**src/rtl/cam_pkg.sv**
```systemverilog
// Shared camera-pipeline constants, FSM state encoding and pixel type.
package cam_pkg;

    localparam int unsigned PIX_W       = 12;
    localparam int unsigned IMG_W       = 640;
    localparam int unsigned IMG_H       = 480;
    localparam int unsigned LINE_LEN    = 680;
    localparam int unsigned FLUSH_LINES = 2;
    localparam int unsigned ADDR_W      = 19;
    localparam int unsigned WIN_LAT     = 2;
    localparam int unsigned X_W         = 10;
    localparam int unsigned Y_W         = 9;

    typedef enum logic [1:0] {
        IDLE,
        ACTIVE,
        BLANK,
        DRAIN
    } fsm_state_t;

    typedef logic [PIX_W-1:0] pixel_t;

endpackage

```
**src/rtl/tag_delay.sv**
```systemverilog
// Generic N-stage register pipeline with synchronous reset.
module tag_delay #(
    parameter int unsigned W = 1,
    parameter int unsigned N = 2
) (
    input  logic         clk,
    input  logic         reset,
    input  logic [W-1:0] d,
    output logic [W-1:0] q
);

    generate
        if (N == 0) begin : g_pass
            assign q = d;
        end else begin : g_pipe
            logic [W-1:0] r_pipe [N];

            always_ff @(posedge clk) begin
                if (reset) begin
                    for (int unsigned i = 0; i < N; i++) r_pipe[i] <= '0;
                end else begin
                    r_pipe[0] <= d;
                    for (int unsigned i = 1; i < N; i++) r_pipe[i] <= r_pipe[i-1];
                end
            end

            assign q = r_pipe[N-1];
        end
    endgenerate

endmodule

```
**src/rtl/pixel_buf_feeder.sv**
```systemverilog
// Raster-scan feeder for the 3x3 line-window buffer: reads the frame buffer,
// pads blank/flush beats with zeros and emits a latency-matched coordinate tag.
module pixel_buf_feeder #(
    parameter int unsigned IMG_W       = cam_pkg::IMG_W,
    parameter int unsigned IMG_H       = cam_pkg::IMG_H,
    parameter int unsigned LINE_LEN    = cam_pkg::LINE_LEN,
    parameter int unsigned FLUSH_LINES = cam_pkg::FLUSH_LINES,
    parameter int unsigned ADDR_W      = cam_pkg::ADDR_W,
    parameter int unsigned PIX_W       = cam_pkg::PIX_W,
    parameter int unsigned WIN_LAT     = cam_pkg::WIN_LAT
) (
    input  logic              readClk,
    input  logic              reset,
    input  logic              start,
    output logic              busy,
    output logic              frameDone,
    output logic [ADDR_W-1:0] fbAddr,
    input  logic [PIX_W-1:0]  fbData,
    output logic [9:0]        outX,
    output logic [1:0]        outY,
    output logic [PIX_W-1:0]  pixelOut,
    output logic              pixelValid,
    output logic [9:0]        tagX,
    output logic [8:0]        tagY,
    output logic              tagValid
);

    localparam int unsigned X_W       = cam_pkg::X_W;
    localparam int unsigned Y_W       = cam_pkg::Y_W;
    localparam int unsigned DRN_W     = $clog2(WIN_LAT + 1) + 1;
    localparam int unsigned TAG_W     = 1 + X_W + Y_W;
    localparam logic [X_W-1:0]   LAST_X     = X_W'(LINE_LEN - 1);
    localparam logic [X_W-1:0]   IMG_W_X    = X_W'(IMG_W);
    localparam logic [Y_W-1:0]   IMG_H_Y    = Y_W'(IMG_H);
    localparam logic [Y_W-1:0]   LAST_LINE  = Y_W'(IMG_H + FLUSH_LINES - 1);
    localparam logic [DRN_W-1:0] DRAIN_LAST = DRN_W'(WIN_LAT);

    cam_pkg::fsm_state_t r_state, w_state_n;
    logic [X_W-1:0]    r_x, w_x_n;
    logic [Y_W-1:0]    r_line, w_line_n;
    logic [ADDR_W-1:0] r_addr, w_addr_n;
    logic [DRN_W-1:0]  r_drain, w_drain_n;
    logic              r_busy, w_busy_n;
    logic              r_done, w_done_n;

    logic [X_W-1:0]    r_out_x;
    logic [1:0]        r_out_y;
    logic [Y_W-1:0]    r_line1;
    logic              r_pix_valid;
    logic              r_beat;
    logic [TAG_W-1:0]  w_tag_q;

    // Stage 0: scan counters and FSM state
    always_ff @(posedge readClk) begin
        if (reset) begin
            r_state <= cam_pkg::IDLE;
            r_x     <= '0;
            r_line  <= '0;
            r_addr  <= '0;
            r_drain <= '0;
            r_busy  <= 1'b0;
            r_done  <= 1'b0;
        end else begin
            r_state <= w_state_n;
            r_x     <= w_x_n;
            r_line  <= w_line_n;
            r_addr  <= w_addr_n;
            r_drain <= w_drain_n;
            r_busy  <= w_busy_n;
            r_done  <= w_done_n;
        end
    end

    always_comb begin
        w_state_n = r_state;
        w_x_n     = r_x;
        w_line_n  = r_line;
        w_addr_n  = r_addr;
        w_drain_n = r_drain;
        w_done_n  = 1'b0;
        case (r_state)
            cam_pkg::IDLE: begin
                if (start && !r_busy) begin
                    w_state_n = cam_pkg::ACTIVE;
                    w_x_n     = '0;
                    w_line_n  = '0;
                    w_addr_n  = '0;
                end
            end
            cam_pkg::ACTIVE, cam_pkg::BLANK: begin
                if (r_x == LAST_X) begin
                    w_x_n = '0;
                    if (r_line == LAST_LINE) begin
                        w_state_n = cam_pkg::DRAIN;
                        w_line_n  = '0;
                        w_drain_n = '0;
                    end else begin
                        w_line_n  = r_line + Y_W'(1);
                        w_state_n = (w_line_n < IMG_H_Y) ? cam_pkg::ACTIVE : cam_pkg::BLANK;
                    end
                end else begin
                    w_x_n     = r_x + X_W'(1);
                    w_state_n = (r_line < IMG_H_Y && w_x_n < IMG_W_X) ? cam_pkg::ACTIVE
                                                                      : cam_pkg::BLANK;
                end
                // Advance only when another read follows, so the last read address is held
                if (w_state_n == cam_pkg::ACTIVE) w_addr_n = r_addr + ADDR_W'(1);
            end
            cam_pkg::DRAIN: begin
                if (r_drain == DRAIN_LAST) begin
                    w_state_n = cam_pkg::IDLE;
                    w_done_n  = 1'b1;
                end else begin
                    w_drain_n = r_drain + DRN_W'(1);
                end
            end
            default: w_state_n = cam_pkg::IDLE;
        endcase
        w_busy_n = (w_state_n != cam_pkg::IDLE) || w_done_n;
    end

    // Stage 1: registered copy of stage 0, aligned with returning read data
    always_ff @(posedge readClk) begin
        if (reset) begin
            r_out_x     <= '0;
            r_out_y     <= '0;
            r_line1     <= '0;
            r_pix_valid <= 1'b0;
            r_beat      <= 1'b0;
        end else begin
            r_out_x     <= r_x;
            r_out_y     <= r_line[1:0];
            r_line1     <= r_line;
            r_pix_valid <= (r_state == cam_pkg::ACTIVE);
            r_beat      <= (r_state == cam_pkg::ACTIVE) || (r_state == cam_pkg::BLANK);
        end
    end

    tag_delay #(
        .W (TAG_W),
        .N (WIN_LAT)
    ) u_tag_delay (
        .clk   (readClk),
        .reset (reset),
        .d     ({r_beat, r_out_x, r_line1}),
        .q     (w_tag_q)
    );

    assign busy       = r_busy;
    assign frameDone  = r_done;
    assign fbAddr     = r_addr;
    assign outX       = r_out_x;
    assign outY       = r_out_y;
    assign pixelValid = r_pix_valid;
    assign pixelOut   = r_pix_valid ? fbData : '0;
    assign tagValid   = w_tag_q[TAG_W-1];
    assign tagX       = w_tag_q[TAG_W-2 -: X_W];
    assign tagY       = w_tag_q[Y_W-1:0];

endmodule
```
**config.mk**
```make
export PLATFORM = ihp-sg13g2
export DESIGN_NAME = pixel_buf_feeder
export DESIGN_NICKNAME = d
export VERILOG_FILES = /design/src/rtl/cam_pkg.sv /design/src/rtl/tag_delay.sv /design/src/rtl/pixel_buf_feeder.sv
export SDC_FILE = /design/constraint.sdc
export NUM_CORES = 1
export LEC_CHECK = 0
export ABC_AREA = 1
export BUFFER_PORTS_ARGS = -buffer_cell sg13g2_buf_1
export CAP_MARGIN = 15
export CELL_PAD_IN_SITES_DETAIL_PLACEMENT = 1
export CELL_PAD_IN_SITES_GLOBAL_PLACEMENT = 1
export CORE_ASPECT_RATIO = 0.7
export CORE_UTILIZATION = 37
export CTS_BUF_LIST = sg13g2_buf_4 sg13g2_buf_8 sg13g2_buf_16
export DETAILED_ROUTE_END_ITERATION = 12
export PLACE_DENSITY = 0.82
export SKIP_CTS_REPAIR_TIMING = 1
export SLEW_MARGIN = 30
export SYNTH_ARGS = -nofsm -noshare
export SYNTH_HDL_FRONTEND = slang
export SYNTH_SLANG_ARGS = --single-unit
```
**constraint.sdc**
```tcl
create_clock -name readClk -period 1.35 [get_ports readClk]
set_input_delay 0 -clock readClk [delete_from_list [all_inputs] [get_ports readClk]]
set_output_delay 0 -clock readClk [all_outputs]
set_load 0.02 [all_outputs]
```
==> flow_summary.toml, run 1 <==
[outcome]
status = "complete, but fails checks"
failed_checks = "max-fanout violations, negative setup slack"

[layout]
area_growth_pct = 34.6
drive_gt1_frac = 0.138
fin_nets = 749
antenna_cells = 0
utilization = 0.514
final_cells = 747

[yosys]
synth_top_cell_area_share = 0.634
synth_flop_cell = "dfrbpq_1"
synth_most_common_cell = "dfrbpq_1"
seq_area_frac_synth = 0.634
ys_ff_latch = 106
syn_avg_cell_area_um2 = 17.4
synth.top_cells.by_count = "dfrbpq_1 (106), inv_1 (61), nor2_1 (59)"
yosysWarnings = 1
synth_cell_types = 29
synth_area_leaders = "dfrbpq_1 (63%), nor2_1 (5.2%), nor2b_1 (5.2%)"
syn_area_um2 = 8190
synth_largest_area_cell = "dfrbpq_1"
synthCells = 470

[placement]
dp_cells = 695
globalplace.congestion = 0.506
dp_hpwl_um = 12200
io_buffer_count = 80
pre_cts_ws_ns = -0.184

[floorplanning]
core_um2 = 21400
die_y_um = 159
ios = 81
die-area_um2 = 33900
dieWidth_um = 213
nWellTaps = 0
rows = 32
initial_core_util = 0.382

[sta]
slew_headroom = 0.900
post-route-period-util = 1.15
rsz0062_at_grt = "yes"
layout_setup_ws_ns = -0.204
fmax_ghz = 0.644
drv_slew = 0
finalSetupViolCount = 32
min_period_ns = 1.55
drv_fanout = 1
fin_skew_ns = 0.00587
finalSetupTns_ns = -3.64
worstMarginPinSlew_ns = 0.252
hold_viol_final = 0

[grt]
grt_antenna_before_repair = 0
grt_pass1_vias = 3889
grt_start_max_net_pins = 17
grt_pass1_wl_um = 25900
grt_overflow_total = 0
track_usage = 0.0659

[critical_path]
cp_max_fo = 3
worst_setup_path_start_kind = "flop"
worstReg2RegEnd = "r_drain[1]$_SDFFE_PP0P_"
crit_arrival_ns = 1.73
slowest_stage = "dfrbpq_2"
cp_common_cell = "buf_1"
reg2reg_depth = 14
critical_path_class = "flop to flop"
rrSetupSlack_ns = -0.20
reg2reg_from = "r_x[3]$_SDFFE_PP0P_"
crit_path_max_incr_delay_ns = 0.20
crit_chain = "buf_1, inv_1, nand4_1, nor3_2, buf_1, buf_2, nand2_1, nor2_2, o21ai_1, inv_1, nand2_2, buf_1, nand2_1, a21oi_1"
end_kind = "flop"
required_ns = 1.52

[routing]
metal2_length_um = 9600
ant_nets = 0
wl_metal4_um = 402
dr_wl_metal3_um = 7230
remaining_drc_errors = 0
avgViaCountPerCell = 4.97
drt-wirelength-per-cell_um = 23.1
routed-via-count = 3716
wl_um = 17300
first_pass_iters = 4
first_iter_violations = 239

[power]
power_frac_seq = 0.566
power_density_nw_per_um2 = 698
switching_share = 0.175
power_switching_mw = 1.35
intPower_mw = 6.34
peakVddDrop_uv = 10100
pwr-share-comb = 0.077
clkPwrFrac = 0.356
p_leak_nw = 622

[hold_path]
min_to = "pixelOut[11]"
min_from = "fbData[11]"
hp-class = "input pin to primary output"
holdPathStages = 4

[clock_tree]
ctsLongestPathBuffers = 2
path_clk_slew_ns = 0.03
cts.htree.levels = 4
numCtsBuffers = 17
cts_tree = "done"
cts.sinks = 106
clk_latency_ns = 0.30
clock-root-buffer = "buf_8"

[flow_run]
drv_cap = 0
cell families after synthesis:
kind of cell    after synthesis  share of synthesized area
flops                       106                      0.634
xor+xnor                      1                    0.00177
buf+inv                      96                     0.0740
simple gates                228                      0.242
other cells                   1                   0.000886
compound gates               38                     0.0476
cells in the final DEF (no fill, tap or decap), types with 13 or more instances in the layout:
cell type	instances
inv_1	70
buf_1	152
nor3_1	18
nand2_1	41
tiehi	106
buf_2	16
nor2_1	52
buf_16	16
a21oi_1	13
dfrbpq_1	99
nand2_2	13
nor2_2	18
nor2b_1	47
worst max-delay path by stage:
| stage | start | to | slack [ns] | cells after the start |
|---|---|---|---|---|
| 2_1_floorplan | fbAddr[0]$_SDFFE_PP0P_ | fbAddr[13]$_SDFFE_PP0P_ | 0.01 | 11 |
| 3_3_place_gp | r_x[1]$_SDFFE_PP0P_ | fbAddr[13]$_SDFFE_PP0P_ | -0.05 | 12 |
| 3_5_place_dp | r_x[1]$_SDFFE_PP0P_ | r_drain[2]$_SDFFE_PP0P_ | -0.18 | 13 |
| 4_1_cts | r_x[1]$_SDFFE_PP0P_ | r_drain[2]$_SDFFE_PP0P_ | -0.23 | 13 |
| 5_1_grt | r_x[5]$_SDFFE_PP0P_ | fbAddr[13]$_SDFFE_PP0P_ | -0.33 | 12 |
| 6_report | r_x[3]$_SDFFE_PP0P_ | r_drain[1]$_SDFFE_PP0P_ | -0.20 | 14 |
state kept, by name, indices dropped and copies added (netlist names), 2 cells and up:
| register | count |
|---|---|
| fbAddr | 19 |
| outX | 10 |
| r_drain | 3 |
| r_line | 9 |
| r_line1 | 8 |
| r_state | 2 |
| r_x | 10 |
| u_tag_delay.g_pipe.r_pipe | 40 |
stage by stage:
step                      instance area [um^2]  power, mW  hold slack [ns]
after floorplan                           8960       4.69           0.0866
after global placement                    9840       4.86            0.214
after detailed placement                  9840       4.88            0.217
after CTS                                10700       7.65          -0.0994
after global routing                     11000       7.95            0.242
final                                    11000       7.69            0.224
power groups by stage:
stage / sequential [mW] / clock [mW] / combinational [mW]
4_1_cts: 4.35 / 2.79 / 0.505
6_report: 4.36 / 2.74 / 0.594
3_3_place_gp: 4.39 / 0 / 0.471
3_5_place_dp: 4.39 / 0 / 0.492
5_1_grt: 4.36 / 2.93 / 0.660
2_1_floorplan: 4.41 / 0 / 0.284
routing by layer:
| metal | global-route usage | up-vias | share of wire |
|---|---|---|---|
| Metal5 | 0 | - | 0.0029 |
| Metal4 | 0.000645 | 5 | 0.023 |
| Metal3 | 0.104 | 73 | 0.42 |
| Metal2 | 0.165 | 1659 | 0.56 |
| Metal1 | - | 1979 | - |
final cells by class:
class / instances / area [um^2]
Clock inverter: 15 / 81.6
Multi-Input combinational cell: 267 / 2500
Clock buffer: 17 / 749
Timing Repair Buffer: 173 / 1350
Sequential cell: 106 / 5210
Tie cell: 106 / 769
Fill cell: 1483 / 10400
Inverter: 63 / 365
critical path, delay by kind of cell, from the launching register on:
family                 cells  cell delay (ns)
and+or+nand+nor            6             0.59
buffers and inverters      6             0.49
AOI/OAI and AO/OA          2             0.15
DFF                        1             0.20
Power figures use the tool's default switching activity.
==> inputs of run 2 (changes only) <==
Settings changed: SYNTH_HIERARCHICAL set to 1.
==> run 2 against run 1 <==
The flow finishes with violations (negative hold slack, max-fanout violations, negative setup slack). Sequential share of layout area fell by 1.8 points. First-iteration DRC count fell by 24%. Sequential power decreased by 1%. Critical path depth rose by 1. Largest cell class unchanged. Count of clock-buffer cells in the layout is the same. Flip-flop and latch count unchanged. Maximum frequency fell by 11%. Power decreased by 3.5%. Synthesized area rose by 6.0%.
==> flow_summary.toml, run 2 <==
[sta]
rsz0062_at_grt = "yes"
post-route-period-util = 1.29
fmax_ghz = 0.573
hold_viol_final = 1
layout_setup_ws_ns = -0.395
worstMarginPinSlew_ns = 0.276
finalSetupViolCount = 33
drv_fanout = 1
min_period_ns = 1.74
slew_headroom = 0.890
whs_ns = -0.0188
fin_skew_ns = 0.00691
drv_slew = 0

[layout]
utilization = 0.504
layout_common_cells = "buf_1 (173), inv_1 (113), tiehi (106)"
largest_reg_flops = 40
regMostFlops = "u_tag_delay/g_pipe.r_pipe"
area_growth_pct = 32.1
drive_gt1_frac = 0.179
fin_nets = 805
antenna_cells = 0
final_common_cell = "buf_1"

[grt]
track_usage = 0.0642
grt_antenna_before_repair = 0
grt_start_max_net_pins = 17
grt_pass1_wl_um = 26400
grt_pass1_vias = 4016
grt_overflow_total = 0

[yosys]
synth_area_leaders = "dfrbpq_1 (60%), inv_1 (6.4%), nor2_2 (6.1%)"
yosysWarnings = 4
syn_area_um2 = 8680
synthCells = 515
synth_top_cell_area_share = 0.598
synth_cell_types = 27
seq_area_frac_synth = 0.598
synth_largest_area_cell = "dfrbpq_1"
synth_most_common_cell = "dfrbpq_1"
syn_avg_cell_area_um2 = 16.9
synth_flop_cell = "dfrbpq_1"
ys_ff_latch = 106
synth.top_cells.by_count = "dfrbpq_1 (106), inv_1 (102), nor2_1 (64)"

[routing]
wl_um = 17800
avgViaCountPerCell = 4.86
first_pass_iters = 4
drt-wirelength-per-cell_um = 22.1
ant_nets = 0
metal2_length_um = 9800
remaining_drc_errors = 0
wl_metal4_um = 454
dr_wl_metal3_um = 7510
first_iter_violations = 181
routed-via-count = 3901

[power]
peakVddDrop_uv = 7710
p_total_mw = 7.42
power_density_nw_per_um2 = 647
p_leak_nw = 680

[floorplanning]
rows = 33
dieWidth_um = 218
initial_core_util = 0.382
nWellTaps = 0
die_y_um = 163
core_um2 = 22800
ios = 81
die-area_um2 = 35600

[critical_path]
worstReg2RegEnd = "fbAddr[1]$_SDFFE_PP0P_"
crit_arrival_ns = 1.93
cp_common_cell = "nand2_2"
required_ns = 1.53
worst_setup_path_start_kind = "flop"
slowest_stage = "dfrbpq_2"
crit_start = "r_x[1]$_SDFFE_PP0P_"
end_kind = "flop"
reg2reg_depth = 15
critical_path_class = "flop to flop"
reg2reg_from = "r_x[1]$_SDFFE_PP0P_"
cp_max_fo = 6
crit_chain = "nand2_2, nor3_2, nand3_1, nor3_2, nand2_2, nand2_2, nand2_2, nand2_2, nand2_2, nand2_2, nand2_2, buf_8, nor3_2, buf_2, nor3_2"
crit_path_max_incr_delay_ns = 0.19
rrSetupSlack_ns = -0.39

[hold_path]
hp-class = "input pin to flop"
min_to = "busy$_SDFF_PP0_"
min_from = "start"
holdPathStages = 4

[clock_tree]
clk_latency_ns = 0.30
path_clk_slew_ns = 0.03
cts_tree = "done"
clock-root-buffer = "buf_8"
ctsLongestPathBuffers = 2
numCtsBuffers = 17
cts.sinks = 106
cts.htree.levels = 4

[placement]
globalplace.congestion = 0.526
io_buffer_count = 80
pre_cts_ws_ns = -0.331
dp_hpwl_um = 13100

[flow_run]
drv_cap = 0

[outcome]
failed_checks = "negative hold slack, max-fanout violations, negative setup slack"
status = "complete, but fails checks"
run 2: cell types whose count changed after synthesis, sizes merged, moves of 2 or more:
cell	delta
o21ai	-4
a21oi	+2
inv	+42
a21o	+3
a221oi	-3
a22oi	-2
nor3	+9
nand2	-10
nand2b	-3
nor2	+43
nor2b	-34
run 2: cells by family (layout without fill, tap and decap cells):
kind of cell | after synthesis | count (layout) | synth area share
buf+inv | 139 | 323 | 0.119
other cells | 2 | 106 | 0.00167
simple gates | 232 | 232 | 0.240
flops | 106 | 106 | 0.598
xor+xnor | 2 | 2 | 0.00334
compound gates | 34 | 34 | 0.0378
run 2: layout make-up:
cell class,count,area [um^2]
tie,106,769
sequential,106,5210
clock buffer,17,749
clock inverter,15,81.6
fill,1579,11300
multi-input combinational,268,2650
inverter,105,584
timing repair buffer,186,1430
run 2: critical path: cells and delay by family, from the launching register on:
kind	cells	cell delay, ns
buffers and inverters	2	0.23
flip-flops	1	0.19
AND/OR/NAND/NOR	13	1.20
run 2: worst max-delay path by stage:
stage | to | cells after the start
finish | fbAddr[1]$_SDFFE_PP0P_ | 15
global route | fbAddr[14]$_SDFFE_PP0P_ | 15
CTS | fbAddr[11]$_SDFFE_PP0P_ | 15
detailed placement | fbAddr[11]$_SDFFE_PP0P_ | 15
global placement | fbAddr[11]$_SDFFE_PP0P_ | 15
floorplan | fbAddr[18]$_SDFFE_PP0P_ | 9
run 2: per-stage QoR:
step           instances  TNS (ns)  hold slack (ns)  area, um^2
4_1_cts              784     -6.43          -0.0180       11100
6_report             803     -8.03          -0.0188       11500
5_1_grt              803    -11.42          0.00519       11500
3_5_place_dp         752     -5.87            0.223       10200
2_1_floorplan        619    -0.679           0.0866        9460
3_3_place_gp         752     -2.20            0.213       10200
run 2: per-layer routing:
layer | global-route usage | vias to the layer above | share of wire
Metal1 | - | 2092 | -
Metal2 | 0.162 | 1734 | 0.55
Metal3 | 0.102 | 75 | 0.42
Metal4 | 0 | 0 | 0.026
Metal5 | 0 | - | 0
run 2: where the power goes:
| part | internal [mW] | switching [mW] |
|---|---|---|
| Combinational | 0.114 | 0.251 |
| Sequential | 4.30 | 0.0111 |
| Clock | 1.81 | 0.946 |
==> inputs of run 3 (changes only) <==
Settings changed: MAX_ROUTING_LAYER set to Metal4.
==> run 3 against run 2 <==
The run ends with max-fanout violations, negative setup slack unresolved. Setup slack worse by 0.036 ns. Sequential power barely moved. Via count decreased by 0.38%. Non-clock buffer count up 1. First-iteration DRC count down 17%. Clock power about the same. Largest cell class unchanged. Hold slack improved by 0.029 ns. Clock skew up 0.0012 ns.
==> flow_summary.toml, run 3 (synthesis results as in run 2) <==
[outcome]
status = "complete, but fails checks"
failed_checks = "max-fanout violations, negative setup slack"

[layout]
fin_area_um2 = 11500
layout_common_cells = "buf_1 (175), inv_1 (114), tiehi (106)"
multiInputGateArea_um2 = 2630
final_cells = 804
antenna_cells = 0
fillCellCount = 1589
regMostFlops = "u_tag_delay/g_pipe.r_pipe"
final_common_cell = "buf_1"
seqCellArea_um2 = 5210
fin_nets = 806
area_growth_pct = 31.9
largest_reg_flops = 40
drive_gt1_frac = 0.173
utilization = 0.504

[sta]
drv_slew = 0
finalSetupTns_ns = -9.32
fmax_ghz = 0.562
drv_fanout = 1
finalSetupViolCount = 34
worstMarginPinSlew_ns = 0.276
min_period_ns = 1.78
hold_viol_final = 0
fin_skew_ns = 0.00809
slew_headroom = 0.890
layout_setup_ws_ns = -0.430
post-route-period-util = 1.32
rsz0062_at_grt = "yes"
whs_ns = 0.00989

[critical_path]
reg2reg_depth = 15
crit_arrival_ns = 1.96
crit_start = "r_x[0]$_SDFFE_PP0P_"
critical_path_class = "flop to flop"
cp_max_fo = 7
endpoint = "fbAddr[1]$_SDFFE_PP0P_"
worst_setup_path_start_kind = "flop"
end_kind = "flop"
reg2reg_from = "r_x[0]$_SDFFE_PP0P_"
rrSetupSlack_ns = -0.43
required_ns = 1.53
worstReg2RegEnd = "fbAddr[1]$_SDFFE_PP0P_"

[clock_tree]
path_clk_slew_ns = 0.03
ctsLongestPathBuffers = 2
cts.htree.levels = 4
cts.sinks = 106
numCtsBuffers = 17
clock-root-buffer = "buf_8"
cts_tree = "done"
clk_latency_ns = 0.30

[grt]
top_usage_layer = "Metal2"
grt_antenna_before_repair = 0
grt_overflow_total = 0
grt_pass1_vias = 4037
track_usage = 0.0895
grt_start_max_net_pins = 17
gr-usage-metal4 = 0
globalRoutemetal2Util = 0.163
grt_pass1_wl_um = 26500
grtUsagemetal3 = 0.102

[floorplanning]
initial_core_util = 0.382
die_y_um = 163
die-area_um2 = 35600
core_um2 = 22800
rows = 33
dieWidth_um = 218
ios = 81
nWellTaps = 0

[power]
clkPwrFrac = 0.371
intPower_mw = 6.21
p_total_mw = 7.41
peakVddDrop_uv = 7850
power_frac_seq = 0.581
p_leak_nw = 677
switching_share = 0.162
pwr-share-comb = 0.048
power_switching_mw = 1.20
power_density_nw_per_um2 = 647

[routing]
first_pass_iters = 4
wl_um = 17500
remaining_drc_errors = 0
first_iter_violations = 150
avgViaCountPerCell = 4.83
routed-via-count = 3886
drt-wirelength-per-cell_um = 21.8
ant_nets = 0

[flow_run]
drv_cap = 0

[placement]
pre_cts_ws_ns = -0.331
placed_area_um2 = 10200
globalplace.congestion = 0.663
io_buffer_count = 80
dp_cells = 752
dp_hpwl_um = 13100

[hold_path]
hp-class = "input pin to flop"
-- run 3: cell type report --
class / count / area share
Sequential cell: 106 / 0.454
Multi-Input combinational cell: 268 / 0.230
Timing Repair Buffer: 187 / 0.125
Tie cell: 106 / 0.0671
Clock buffer: 17 / 0.0654
Inverter: 105 / 0.0508
Clock inverter: 15 / 0.00713
-- run 3: layer usage --
layer   wire [um]  up-vias
Metal5          0        -
Metal4        274        0
Metal3       7470       59
Metal2       9800     1738
Metal1          -     2089
-- run 3: power by group through the flow --
stage / Combinational (mW) / Clock [mW] / Sequential (mW)
4_1_cts: 0.307 / 2.82 / 4.31
6_report: 0.357 / 2.75 / 4.31
3_5_place_dp: 0.304 / 0 / 4.35
5_1_grt: 0.398 / 2.95 / 4.31
2_1_floorplan: 0.208 / 0 / 4.35
3_3_place_gp: 0.296 / 0 / 4.35
-- run 3: worst max-delay path, stage by stage, from the launching register on --
cell and delay (ns):
dfrbpq_2 0.19, nand2_2 0.06, nor3_2 0.15, nand3_1 0.20, nor3_2 0.19, nand2_2 0.11
nand2_2 0.06, nand2_2 0.06, nand2_2 0.05, nand2_2 0.05, nand2_2 0.04, nand2_2 0.14
buf_1 0.12, nor3_2 0.11, buf_2 0.11, nor3_2 0.03
-- run 3: worst min path at each step --
stage,startpoint,endpoint,cells after the start
after floorplan,fbData[10],pixelOut[10],2
after global placement,fbData[10],pixelOut[10],4
after detailed placement,fbData[5],pixelOut[5],4
after CTS,reset,fbAddr[0]$_SDFFE_PP0P_,2
after global routing,start,busy$_SDFF_PP0_,4
final,start,busy$_SDFF_PP0_,4
